==> config.mk <==
export PLATFORM = asap7
export DESIGN_NAME = tia_hmove_controller
export DESIGN_NICKNAME = d
export VERILOG_FILES = /design/src/rtl/tia_hmove_controller_pkg.sv /design/src/rtl/tia_hmove_controller_motion_register.sv /design/src/rtl/tia_hmove_controller.sv
export SDC_FILE = /design/constraint.sdc
export NUM_CORES = 1
export LEC_CHECK = 0
export BUFFER_PORTS_ARGS = -buffer_cell BUFx2_ASAP7_75t_R
export CORE_MARGIN = 2
export CORE_UTILIZATION = 25
export CORNER = TC
export CTS_CLUSTER_SIZE = 25
export DETAILED_ROUTE_END_ITERATION = 7
export GPL_ROUTABILITY_DRIVEN = 0
export MAX_ROUTING_LAYER = M5
export PLACE_DENSITY = 0.52
export RECOVER_POWER = 50
export SLEW_MARGIN = 25
export SYNTH_ARGS = -nofsm -noshare
export SYNTH_HDL_FRONTEND = slang
export SYNTH_SLANG_ARGS = --single-unit
export TNS_END_PERCENT = 5
==> constraint.sdc <==
# times in ps, capacitances in fF
create_clock -name clkp -period 559 [get_ports clkp]
set_input_delay 83.85 -clock clkp [delete_from_list [all_inputs] [get_ports clkp]]
set_output_delay 83.85 -clock clkp [all_outputs]
set_load 2 [all_outputs]
==> src/rtl/tia_hmove_controller_pkg.sv <==
// Shared constants, state encoding and helpers for the HMOVE controller.
package tia_hmove_controller_pkg;

   // Object indices; also the bit positions inside mec_bar.
   localparam int OBJ_P0  = 0;
   localparam int OBJ_P1  = 1;
   localparam int OBJ_M0  = 2;
   localparam int OBJ_M1  = 3;
   localparam int OBJ_BL  = 4;
   localparam int NUM_OBJ = 5;

   // Motion register addresses; 6 and 7 are ignored.
   localparam logic [2:0] ADDR_HMP0  = 3'd0;
   localparam logic [2:0] ADDR_HMP1  = 3'd1;
   localparam logic [2:0] ADDR_HMM0  = 3'd2;
   localparam logic [2:0] ADDR_HMM1  = 3'd3;
   localparam logic [2:0] ADDR_HMBL  = 3'd4;
   localparam logic [2:0] ADDR_HMCLR = 3'd5;

   // One HMOVE sequence is always sixteen motion steps.
   localparam int NUM_STEPS = 16;

   typedef enum logic {
      ST_IDLE = 1'b0,
      ST_RUN  = 1'b1
   } hmove_state_e;

   // Debug view of the sequencer for checkers and waveforms.
   typedef struct packed {
      hmove_state_e state;
      logic [3:0]   step;
   } hmove_dbg_t;

   // Signed motion value -8..+7 maps to 0..15 extra clocks by flipping the sign bit.
   function automatic logic [3:0] motion_to_count(input logic [3:0] value);
      return value ^ 4'b1000;
   endfunction

endpackage

==> src/rtl/tia_hmove_controller_motion_register.sv <==
// One object's motion register, sequence snapshot and registered extra-clock enable.
module tia_hmove_controller_motion_register
   import tia_hmove_controller_pkg::*;
(
   input  logic       clkp,
   input  logic       reset,
   input  logic       wr_sel,
   input  logic       clr,
   input  logic [3:0] wr_data,
   input  logic       snap,
   input  logic       pulse_next,
   input  logic [3:0] pulse_step,
   output logic       mec_bar
);

   logic [3:0] value;
   logic [3:0] value_next;
   logic [3:0] n_snap;
   logic [3:0] n_cmp;

   // Next register value; the snapshot sees this so a same-cycle write is written through.
   always_comb begin
      value_next = value;
      if (clr) begin
         value_next = 4'd0;
      end else if (wr_sel) begin
         value_next = wr_data;
      end
      n_cmp = snap ? motion_to_count(value_next) : n_snap;
   end

   // Motion register: accepts writes and HMCLR in any sequencer state.
   always_ff @(posedge clkp or posedge reset) begin
      if (reset) begin
         value <= 4'd0;
      end else begin
         value <= value_next;
      end
   end

   // Snapshot on strobe, then pulse low for one cycle at each step start while step < n.
   always_ff @(posedge clkp or posedge reset) begin
      if (reset) begin
         n_snap  <= motion_to_count(4'd0);
         mec_bar <= 1'b1;
      end else begin
         if (snap) begin
            n_snap <= motion_to_count(value_next);
         end
         mec_bar <= !(pulse_next && (pulse_step < n_cmp));
      end
   end

endmodule

==> src/rtl/tia_hmove_controller.sv <==
// HMOVE sequencer: step divider, step counter, blank extension and five motion registers.
//
// Interface protocol: wr_en/wr_addr/wr_data form a single-cycle write with no
// back-pressure; it is always accepted and lands on the next clkp edge.
// hmove_strobe is a single-cycle request, always accepted; a strobe while busy
// restarts the sequence. All outputs are registered.
module tia_hmove_controller
   import tia_hmove_controller_pkg::*;
#(
   parameter int STEP_CYCLES  = 4,
   parameter int BLANK_CYCLES = 8
) (
   input  logic       clkp,
   input  logic       reset,
   input  logic       wr_en,
   input  logic [2:0] wr_addr,
   input  logic [3:0] wr_data,
   input  logic       hmove_strobe,
   output logic [4:0] mec_bar,
   output logic       hmove_blank,
   output logic       busy,
   output hmove_dbg_t dbg
);

   localparam int DIV_W = (STEP_CYCLES > 1) ? $clog2(STEP_CYCLES) : 1;
   localparam int BLK_W = $clog2(BLANK_CYCLES + 1);

   hmove_state_e       state;
   logic [DIV_W-1:0]   divider;
   logic [3:0]         step;
   logic [BLK_W-1:0]   blank_cnt;
   logic               step_end;
   logic               last_step;
   logic               pulse_next;
   logic [3:0]         pulse_step;
   logic               clr;

   // Decode the end of a step and which step (if any) starts on the next edge.
   always_comb begin
      step_end   = (state == ST_RUN) && (divider == DIV_W'(STEP_CYCLES - 1));
      last_step  = (step == 4'(NUM_STEPS - 1));
      pulse_next = hmove_strobe || (step_end && !last_step);
      pulse_step = hmove_strobe ? 4'd0 : step + 4'd1;
      clr        = wr_en && (wr_addr == ADDR_HMCLR);
   end

   // Sequencer FSM with divider, step counter and registered busy.
   always_ff @(posedge clkp or posedge reset) begin
      if (reset) begin
         state   <= ST_IDLE;
         divider <= '0;
         step    <= 4'd0;
         busy    <= 1'b0;
      end else if (hmove_strobe) begin
         state   <= ST_RUN;
         divider <= '0;
         step    <= 4'd0;
         busy    <= 1'b1;
      end else if (state == ST_RUN) begin
         if (step_end) begin
            divider <= '0;
            if (last_step) begin
               state <= ST_IDLE;
               step  <= 4'd0;
               busy  <= 1'b0;
            end else begin
               step <= step + 4'd1;
            end
         end else begin
            divider <= divider + DIV_W'(1);
         end
      end
   end

   // Blank extension: high for BLANK_CYCLES cycles after each strobe, restarted by a new strobe.
   always_ff @(posedge clkp or posedge reset) begin
      if (reset) begin
         blank_cnt   <= '0;
         hmove_blank <= 1'b0;
      end else if (hmove_strobe) begin
         blank_cnt   <= BLK_W'(BLANK_CYCLES - 1);
         hmove_blank <= 1'b1;
      end else if (blank_cnt != '0) begin
         blank_cnt <= blank_cnt - BLK_W'(1);
      end else begin
         hmove_blank <= 1'b0;
      end
   end

   assign dbg.state = state;
   assign dbg.step  = step;

   for (genvar i = 0; i < NUM_OBJ; i++) begin : g_obj
      tia_hmove_controller_motion_register u_reg (
         .clkp       (clkp),
         .reset      (reset),
         .wr_sel     (wr_en && (wr_addr == 3'(i))),
         .clr        (clr),
         .wr_data    (wr_data),
         .snap       (hmove_strobe),
         .pulse_next (pulse_next),
         .pulse_step (pulse_step),
         .mec_bar    (mec_bar[i])
      );
   end

endmodule
==> impl_results.md, run 1 <==
* Mean area per synthesized cell at 0.144 sq um
* Leak pwr at 34.4 nW
* GRT Total Usage at 0.0499
* Worst path slowest cell: DFFASRHQNx1_ASAP7_75t_R
* Sequential cell area at 22.0 sq um
* Worst path setup slack after routing at 218 ps
* Highest net fanout along the worst path at 10
* CTS buffer count at 9
* Total core area at 179 sq um
* Inserted Diodes at 0
* Cell accounting for the most synthesized area: DFFASRHQNx1_ASAP7_75t_R
* Combinational share of power at 0.226
* Most used cell along the critical path: OR3x1_ASAP7_75t_R
* Synthesized cell area at 46.4 sq um
* Deepest level of the CTS H-tree at 3
* Total Nets Final at 403
* CTS hold repair buffers at 0
* Wire length after detailed routing at 949 um
* M2 track demand over resource in global routing at 0.0971
* Post-route ant nets at 0
* Final total negative setup slack at 0 ps
* Type of the worst min-delay path: flop to flop
* Vias in the first global route at 2828
* Die width at 17.6 um
* Period utilisation layout at 0.609
* Wire length of the first global-routing pass at 1500 um
* Worst-path clk slew at 19 ps
* Top-area cell type share of the netlist area at 0.473
* Die footprint at 311 sq um
* Run status: complete, no violations
* Crit. End Element: flop
* Pin count of the biggest net entering global routing at 33
* Longest Clk Path Bufs at 2
* Synthesis-stage register bit count at 58
* Post-detailed-placement half-perimeter wirelength at 694 um
* Crit-path cells: OR3x1, XNOR2x2, NOR2x2, AO21x1, OR3x1, OR3x1, AND3x1
* Sequential element share of the synthesized area at 0.473
* Row Count at 49
* Final max-slew violation count at 0
* Sw frac at 0.297
* Syn-to-layout area delta at 15.7%
* Element type at the critical path start: flop
* Internal power at 0.218 mW
* Vias after detailed routing at 3118
* M4 global-route usage at 0.0159
* Wire length per cell after detailed routing at 1.92 um
* Area of the multi-input gates at 20.5 sq um
* WS Path Type: flop to flop
* Vias per Instance at 6.31
* Family of cells with the greatest summed delay on the critical path: simple AND/OR/NAND/NOR gates
* Worst slew pin tran at 289 ps
* Root Buffer: BUFx4_ASAP7_75t_R
* Post-synth top flop: DFFASRHQNx1_ASAP7_75t_R
* Worst-case clock skew at 3.31 ps
* Finish-stage setup viols at 0
* Number of instances resized during post-cts repair at 0
* Ys Warns at 1
* Part of the total power dissipated in the clock network at 0.348
* Number of setup buffers added after CTS at 0
* Post-synthesis cell type count at 43
* Relative slew slack at 0.0969
* Height of the die at 17.6 um
* Highest clock rate at 2940 MHz
* Critical path buffers and inverters at 0
* Total iterations of the first detailed-routing run at 3
* Worst setup slack before clock tree synthesis at 202 ps
* Arrival time of the worst setup path at 399 ps
* Cell types with the largest area share after synthesis: DFFASRHQNx1_ASAP7_75t_R, AO21x1_ASAP7_75t_R, OA21x2_ASAP7_75t_R, INVx1_ASAP7_75t_R, OAI21x1_ASAP7_75t_R
* Async S/R FF share, synth at 1.00
* Worst IR drop on VDD at 1.35 mV
* Part of the power in registers at 0.427
* Cell area power density at 5780 mW/mm^2
* M3 track utilization from global routing at 0.0654
* Clock latency at the later pin of the worst-skew pair at 61 ps
* Iteration-0 DRC count of the detailed router at 44
* Global route total overflow at 0
* Number of port buffers at 22
* Max-cap violation count at 0
* Number of failing hold endpoints at the final stage at 0
* Time the worst path needs with I/O delays and setup at 341 ps
* Most congested layer reported by global routing: M2
* Share of layout cells above drive strength 1 at 0.273
* Delay of the slowest cell on the worst path at 95 ps
* Switching power of the nets at 0.0922 mW
* Worst endpoint required time at 618 ps
* TritonCTS clock tree: built
* Residual DRC count at 0
* Initial standard-cell utilization of the core at 0.259
* Number of sinks handled by clock tree synthesis at 58
* Number of instances in the synthesized netlist at 322
* Top-level port count at 23
* Filler cells at 865
* Unrepaired setup endpoints after global routing: no
==> through the flow <==
| stage | util | cells | hold slack [ps] | total power, mW | instance area (sq um) |
|---|---|---|---|---|---|
| after global routing | 0.300 | 494 | 60.5 | 0.322 | 53.7 |
| after global placement | 0.289 | 479 | 58.4 | 0.205 | 51.8 |
| after CTS | 0.300 | 494 | 54.5 | 0.313 | 53.8 |
| final | 0.300 | 494 | 58.4 | 0.311 | 53.7 |
| after detailed placement | 0.289 | 479 | 59.7 | 0.206 | 51.8 |
| after floorplan | - | 379 | 54.4 | 0.196 | 48.9 |
==> cell type report <==
| type | instances | area share |
|---|---|---|
| clock buffers | 15 | 0.0364 |
| inverters | 43 | 0.0358 |
| repair buffers | 26 | 0.0358 |
| tie cells | 58 | 0.0472 |
| flip-flops and latches | 58 | 0.409 |
| multi-input cells | 196 | 0.382 |
| well taps | 98 | 0.0532 |
==> routing by layer <==
layer	routed length (um)	vias up
M1	-	1177
M2	455	1810
M3	415	111
M4	59	20
M5	19	0
M6	0	0
M7	0	-
==> power by group through the flow <==
stage	clock, mW	sequential (mW)	combinational [mW]
floorplan	0	0.134	0.0626
global placement	0	0.135	0.0699
detailed placement	0	0.135	0.0704
CTS	0.110	0.132	0.0706
global route	0.114	0.134	0.0743
finish	0.108	0.132	0.0701
==> registers in the layout, indices dropped and copies added, names as in the netlist <==
name,flops
blank_cnt,4
busy,1
divider,2
g_obj.u_reg.mec_bar,5
g_obj.u_reg.n_snap,20
g_obj.u_reg.value,20
hmove_blank,1
state,1
step,4
==> synthesized netlist by cell type, types with 3 or more instances <==
| cell type | n |
|---|---|
| OR3x1_ASAP7_75t_R | 12 |
| OA211x2_ASAP7_75t_R | 6 |
| DFFASRHQNx1_ASAP7_75t_R | 58 |
| AND4x1_ASAP7_75t_R | 5 |
| AO22x1_ASAP7_75t_R | 4 |
| BUFx3_ASAP7_75t_R | 4 |
| INVx2_ASAP7_75t_R | 3 |
| OR5x1_ASAP7_75t_R | 3 |
| AO21x1_ASAP7_75t_R | 30 |
| OA21x2_ASAP7_75t_R | 21 |
| NAND2x1_ASAP7_75t_R | 11 |
| OR2x2_ASAP7_75t_R | 5 |
| NOR2x1_ASAP7_75t_R | 15 |
| OAI21x1_ASAP7_75t_R | 13 |
| INVx1_ASAP7_75t_R | 39 |
| AND3x1_ASAP7_75t_R | 16 |
| AOI21x1_ASAP7_75t_R | 7 |
| BUFx2_ASAP7_75t_R | 18 |
| OR4x1_ASAP7_75t_R | 5 |
| AND2x2_ASAP7_75t_R | 17 |
| AOI221x1_ASAP7_75t_R | 3 |
==> cells by family (layout without fill, tap and decap cells) <==
group | after synthesis | in the layout | synth area share
compound gates | 99 | 99 | 0.245
simple gates | 93 | 93 | 0.184
buf+inv | 67 | 84 | 0.0832
flops | 58 | 58 | 0.473
xor+xnor | 3 | 3 | 0.0104
fa+ha+maj | 1 | 1 | 0.00283
other cells | 1 | 58 | 0.000942
==> final timing paths <==
path,endpoint,slack (ps),cells after the start,start
max in group asynchronous,g_obj[4].u_reg.mec_bar,268,3,reset
worst min register to register,g_obj[4].u_reg.value[3],58,1,g_obj[4].u_reg.value[3]
worst max-delay path,g_obj[0].u_reg.mec_bar,218,7,step[1]
min in group asynchronous,g_obj[2].u_reg.n_snap[2],94,2,reset
worst min-delay path,g_obj[4].u_reg.value[3],58,1,g_obj[4].u_reg.value[3]
worst max register to register,g_obj[0].u_reg.mec_bar,218,7,step[1]
==> cells in the final DEF, fill, tap and decap left out, drive strengths merged, types with 3 or more instances in the layout <==
cell | synthesis | routed
AND2 | 17 | 17
AOI221 | 3 | 3
OA211 | 6 | 6
TIEHI | 1 | 58
AND4 | 6 | 6
AO21 | 32 | 32
OA21 | 21 | 21
OR3 | 12 | 12
OR5 | 3 | 3
DFFASRHQN | 58 | 58
NAND2 | 11 | 11
OAI21 | 13 | 13
INV | 43 | 43
OR4 | 5 | 5
BUF | 24 | 41
AND3 | 17 | 17
NOR2 | 16 | 16
OR2 | 5 | 5
AOI21 | 7 | 7
AO22 | 4 | 4
(Power assumes the default switching activity.)
==> inputs of run 2 (changes only) <==
--- a/config.mk
+++ b/config.mk
@@ -13,7 +13,7 @@
 export DETAILED_ROUTE_END_ITERATION = 7
 export GPL_ROUTABILITY_DRIVEN = 0
 export MAX_ROUTING_LAYER = M5
-export PLACE_DENSITY = 0.52
+export PLACE_DENSITY = 0.53
 export RECOVER_POWER = 50
 export SLEW_MARGIN = 25
 export SYNTH_ARGS = -nofsm -noshare
==> constraint.sdc (replaced) <==
# times in ps, capacitances in fF
create_clock -name clkp -period 311 [get_ports clkp]
set_input_delay 46.65 -clock clkp [delete_from_list [all_inputs] [get_ports clkp]]
set_output_delay 46.65 -clock clkp [all_outputs]
set_load 2 [all_outputs]
==> run 2 against run 1 <==
  * The run now ends with max-slew violations unresolved
  * Cell count up 3.2%
  * Largest power group unchanged
  * Sequential share of layout area decreased by 1.0 points
  * Critical path type unchanged
  * Critical endpoint unchanged
  * Highest routed layer unchanged
  * Setup slack got worse by 190 ps
  * Sequential power is 81% higher
==> impl_results.md, run 2 (synthesized netlist as in run 1, its figures left out) <==
* Height of the die at 17.6 um
* Vias in the first global route at 2945
* Root Buffer: BUFx4_ASAP7_75t_R
* Number of sinks handled by clock tree synthesis at 58
* Sum of routed wire segments on M2 at 438 um
* Finished layout cell area at 55.1 sq um
* Placed cell area at 53.4 sq um
* Arrival time of the worst setup path at 342 ps
* Inserted Diodes at 0
* WS Path Type: flop to flop
* Start of the worst register-to-register path: step[0]
* Wire length per cell after detailed routing at 1.88 um
* Type of the worst min-delay path: primary input to flop
* Highest clock rate at 3490 MHz
* Clock latency at the later pin of the worst-skew pair at 61 ps
* Post-detailed-placement half-perimeter wirelength at 720 um
* Initial standard-cell utilization of the core at 0.259
* GRT Total Usage at 0.0505
* Crit. End Element: flop
* Commonest cells after routing, fill and taps aside: DFFASRHQNx1_ASAP7_75t_R, TIEHIx1_ASAP7_75t_R, INVx1_ASAP7_75t_R
* Filler-free cell count of the finished design at 510
* Residual DRC count at 0
* Wire length of the first global-routing pass at 1530 um
* Worst IR drop on VDD at 3.17 mV
* Top-level port count at 23
* Violated checks: max-slew violations
* Worst endpoint required time at 366 ps
* Share of the core filled with cells at 0.307
* Register-to-Register Path Depth at 7
* Syn-to-layout area delta at 18.7%
* Max-cap violation count at 0
* TritonCTS clock tree: built
* Total core area at 179 sq um
* Element type at the critical path start: flop
* Total Nets Final at 419
* Deepest level of the CTS H-tree at 3
* Iteration-0 DRC count of the detailed router at 94
* Row Count at 49
* Routed length on M3 at 431 um
* Wire length on M4 at 67 um
* Post-route ant nets at 0
* Hold worst-path end: g_obj[2].u_reg.value[0]
* Run status: finished with violations
* CTS buffer count at 9
* Largest registers ranked by flip-flop count: g_obj.u_reg.n_snap (20), g_obj.u_reg.value (20), g_obj.u_reg.mec_bar (5)
* Total iterations of the first detailed-routing run at 3
* Cell area power density at 10100 mW/mm^2
* Pin count of the biggest net entering global routing at 34
* Final total negative setup slack at 0 ps
* Die width at 17.6 um
* Die footprint at 311 sq um
* Number of setup buffers added after CTS at 0
* Final max-slew violation count at 34
* Share of layout cells above drive strength 1 at 0.303
* Global route total overflow at 0
* Vias after detailed routing at 3183
* Number of failing hold endpoints at the final stage at 0
* Worst-case clock skew at 3.70 ps
* Number of placed instances, taps included at 495
* Highest net fanout along the worst path at 5
* Finish-stage setup viols at 0
* Worst hold path stage count at 3
* Worst slew pin tran at 324 ps
* Register-to-register setup slack at 24 ps
* Sum of internal, switching and leakage power at 0.556 mW
* Number of port buffers at 22
* Capture instance of the worst register-to-register path: g_obj[0].u_reg.mec_bar
* Period utilisation layout at 0.922
* Longest Clk Path Bufs at 2
* Leak pwr at 36.7 nW
* CTS hold repair buffers at 0
* Relative slew slack at -0.0125
* Vias per Instance at 6.24
* Hold wc startpoint: wr_data[0]
* Wire length after detailed routing at 957 um
* Time the worst path needs with I/O delays and setup at 287 ps
* Worst-path clk slew at 20 ps
* Unrepaired setup endpoints after global routing: no
* Number of instances resized during post-cts repair at 0
==> run 2: cell count changes in the layout (fill, tap and decap cells not counted) <==
cell                before  now
BUFx3_ASAP7_75t_R        2   16
BUFx2_ASAP7_75t_R       25   27
BUFx8_ASAP7_75t_R        2    0
AND4x1_ASAP7_75t_R       6    5
AND4x2_ASAP7_75t_R       0    1
BUFx10_ASAP7_75t_R       3    4
BUFx6f_ASAP7_75t_R       0    1
==> run 2: worst max-delay path by stage <==
stage / start / depth (start not counted) / slack, ps / endpoint
finish: step[0] / 7 / 24 / g_obj[0].u_reg.mec_bar
floorplan: step[1] / 8 / 19 / g_obj[0].u_reg.mec_bar
global placement: wr_addr[2] / 8 / 13 / g_obj[4].u_reg.mec_bar
detailed placement: wr_addr[2] / 8 / 11 / g_obj[4].u_reg.mec_bar
global route: step[0] / 8 / 15 / g_obj[3].u_reg.mec_bar
CTS: step[0] / 8 / 24 / g_obj[3].u_reg.mec_bar
==> run 2: where the power goes <==
group          total (mW)  internal (mW)  switching (mW)
Clock               0.188          0.112          0.0767
Sequential          0.239          0.219          0.0193
Combinational       0.129         0.0601          0.0693
==> run 2: through the flow <==
stage | worst slack [ps] | hold slack [ps]
floorplan | 18.5 | 54.4
global placement | 13.2 | 59.5
detailed placement | 11.0 | 59.8
CTS | 24.0 | 20.5
global route | 14.9 | 25.4
finish | 24.4 | 27.4
==> run 2: routing by layer <==
| layer | track usage | vias to the layer above | part of all wire |
|---|---|---|---|
| M1 | - | 1209 | - |
| M3 | 0.0704 | 134 | 0.45 |
| M6 | - | 0 | 0 |
| M5 | 0.00985 | 0 | 0.021 |
| M4 | 0.0147 | 18 | 0.070 |
| M7 | - | - | 0 |
| M2 | 0.0949 | 1822 | 0.46 |
==> run 2: worst max-delay path, cell delays in order (launching register included) <==
cell and delay (ps):
DFFASRHQNx1_ASAP7_75t_R 78, OR3x1_ASAP7_75t_R 41, XNOR2x2_ASAP7_75t_R 41, NOR2x2_ASAP7_75t_R 14
AO21x1_ASAP7_75t_R 30, OR3x1_ASAP7_75t_R 32, OR3x1_ASAP7_75t_R 29, AND3x1_ASAP7_75t_R 16
==> run 2: cell type report <==
type                       instances  area (sq um)
fill                             852           124
sequential                        58          22.0
multi-input combinational        196          20.5
timing repair buffer              42          3.37
tap                               98          2.86
tie                               58          2.54
inverter                          43          1.92
clock buffer                      15          1.88
==> inputs of run 3 (changes only) <==
--- a/config.mk
+++ b/config.mk
@@ -14,7 +14,6 @@
 export GPL_ROUTABILITY_DRIVEN = 0
 export MAX_ROUTING_LAYER = M5
 export PLACE_DENSITY = 0.53
-export RECOVER_POWER = 50
 export SLEW_MARGIN = 25
 export SYNTH_ARGS = -nofsm -noshare
 export SYNTH_HDL_FRONTEND = slang
==> run 3 against run 2 <==
  * Cell count did not move
  * Register-to-register slack barely moved
  * The run now ends clean
  * Maximum frequency did not move
  * Design area rose by 0.26%
  * Setup slack barely moved
  * Die area did not move
  * Non-clock buffer count did not move
  * Critical path type unchanged
  * Global-route usage did not move
  * Combinational power barely moved
  * Via count barely moved
  * Clock power barely moved
  * Utilization rose by 0.081 points
==> impl_results.md, run 3 (synthesized netlist as in run 1, its figures left out) <==
* Register-to-register setup slack at 24 ps
* Finish-stage setup viols at 0
* Syn-to-layout area delta at 19.0%
* Period utilisation layout at 0.922
* Element type at the critical path start: flop
* CTS hold repair buffers at 0
* Worst IR drop on VDD at 3.17 mV
* Unrepaired setup endpoints after global routing: no
* Part of the total power dissipated in the clock network at 0.338
* Longest Clk Path Bufs at 2
* Highest clock rate at 3490 MHz
* Commonest cells after routing, fill and taps aside: DFFASRHQNx1_ASAP7_75t_R, TIEHIx1_ASAP7_75t_R, INVx1_ASAP7_75t_R
* CTS buffer count at 9
* Number of setup buffers added after CTS at 0
* Start of the worst register-to-register path: step[0]
* CP startpoint: step[0]
* Total Nets Final at 419
* GRT Total Usage at 0.0505
* Worst-path clk slew at 19 ps
* Worst setup slack before clock tree synthesis at 11.0 ps
* Share of layout cells above drive strength 1 at 0.308
* Wire length after detailed routing at 958 um
* Placed cell area at 53.4 sq um
* Row Count at 49
* Finished layout cell area at 55.2 sq um
* Largest registers ranked by flip-flop count: g_obj.u_reg.n_snap (20), g_obj.u_reg.value (20), g_obj.u_reg.mec_bar (5)
* Die width at 17.6 um
* Root Buffer: BUFx4_ASAP7_75t_R
* Filler-free cell count of the finished design at 510
* Vias after detailed routing at 3185
* Number of instances resized during post-cts repair at 0
* Post-route ant nets at 0
* Die footprint at 311 sq um
* Inserted Diodes at 0
* Post-detailed-placement half-perimeter wirelength at 720 um
* Residual DRC count at 0
* Run status: complete, no violations
* Crit. End Element: flop
* Relative slew slack at 0.456
* Worst path setup slack after routing at 24.4 ps
* Clock latency at the later pin of the worst-skew pair at 61 ps
* Wire length per cell after detailed routing at 1.88 um
* Internal power at 0.391 mW
* Pin count of the biggest net entering global routing at 34
* Worst slew pin tran at 174 ps
* Iteration-0 DRC count of the detailed router at 104
* Critical path endpoint: g_obj[0].u_reg.mec_bar
* Initial standard-cell utilization of the core at 0.259
* Area of the multi-input gates at 20.5 sq um
* Part of the power in registers at 0.428
* Worst-case clock skew at 3.68 ps
* Max-cap violation count at 0
* Leak pwr at 37.0 nW
* Height of the die at 17.6 um
* Register-to-Register Path Depth at 7
* Time the worst path needs with I/O delays and setup at 287 ps
* Number of failing hold endpoints at the final stage at 0
* Vias in the first global route at 2945
* Sw frac at 0.297
* Wire length of the first global-routing pass at 1530 um
* Arrival time of the worst setup path at 342 ps
* Number of port buffers at 22
* Total iterations of the first detailed-routing run at 3
* Switching power of the nets at 0.165 mW
* Worst endpoint required time at 366 ps
* Combinational share of power at 0.234
* Highest net fanout along the worst path at 5
* Share of the core filled with cells at 0.308
* Type of the worst min-delay path: primary input to asynchronous set/reset pin
* Top-level port count at 23
* Capture instance of the worst register-to-register path: g_obj[0].u_reg.mec_bar
* Final max-slew violation count at 0
* Deepest level of the CTS H-tree at 3
* TritonCTS clock tree: built
* Number of placed instances, taps included at 495
* Total core area at 179 sq um
* Vias per Instance at 6.25
* Filler cells at 850
* Final total negative setup slack at 0 ps
* Cell area power density at 10100 mW/mm^2
* WS Path Type: flop to flop
* Number of sinks handled by clock tree synthesis at 58
* Global route total overflow at 0
* Sequential cell area at 22.0 sq um
run 3: stage by stage:
step | hold WS [ps] | power, mW
3_3_place_gp | 59.5 | 0.373
6_report | 16.4 | 0.557
3_5_place_dp | 59.8 | 0.374
4_1_cts | 20.5 | 0.562
2_1_floorplan | 54.4 | 0.353
5_1_grt | 14.6 | 0.579
run 3: worst min-delay path by stage:
stage / to / slack (ps) / from
final: blank_cnt[3] / 16 / reset
after global placement: g_obj[4].u_reg.value[3] / 60 / g_obj[4].u_reg.value[3]
after detailed placement: g_obj[4].u_reg.value[3] / 60 / g_obj[4].u_reg.value[3]
after global routing: blank_cnt[3] / 15 / reset
after CTS: blank_cnt[3] / 21 / reset
after floorplan: g_obj[4].u_reg.value[3] / 54 / g_obj[4].u_reg.value[3]
run 3: critical path, stage by stage (launching register included):
cell and delay, ps:
DFFASRHQNx1_ASAP7_75t_R 78, OR3x1_ASAP7_75t_R 41, XNOR2x2_ASAP7_75t_R 41, NOR2x2_ASAP7_75t_R 14, AO21x1_ASAP7_75t_R 30, OR3x1_ASAP7_75t_R 32, OR3x1_ASAP7_75t_R 29, AND3x1_ASAP7_75t_R 16
run 3: final cells by class:
class | instances | area share
flip-flops and latches | 58 | 0.398
multi-input cells | 196 | 0.372
repair buffers | 42 | 0.0628
well taps | 98 | 0.0517
tie cells | 58 | 0.0459
inverters | 43 | 0.0356
clock buffers | 15 | 0.0340
run 3: power by group through the flow:
stage                     clock network, mW  registers [mW]  logic [mW]
after CTS                             0.193           0.238       0.131
after floorplan                           0           0.240       0.112
after detailed placement                  0           0.243       0.131
after global routing                  0.200           0.240       0.139
after global placement                    0           0.243       0.130
final                                 0.188           0.238       0.130
run 3: metal layers:
layer | share of wire | vias to the layer above | routed length [um] | GRT usage
M1 | - | 1209 | - | -
M2 | 0.46 | 1829 | 439 | 0.0949
M3 | 0.45 | 129 | 432 | 0.0704
M4 | 0.069 | 18 | 66 | 0.0147
M5 | 0.021 | 0 | 20 | 0.00985
M6 | 0 | 0 | 0 | -
M7 | 0 | - | 0 | -
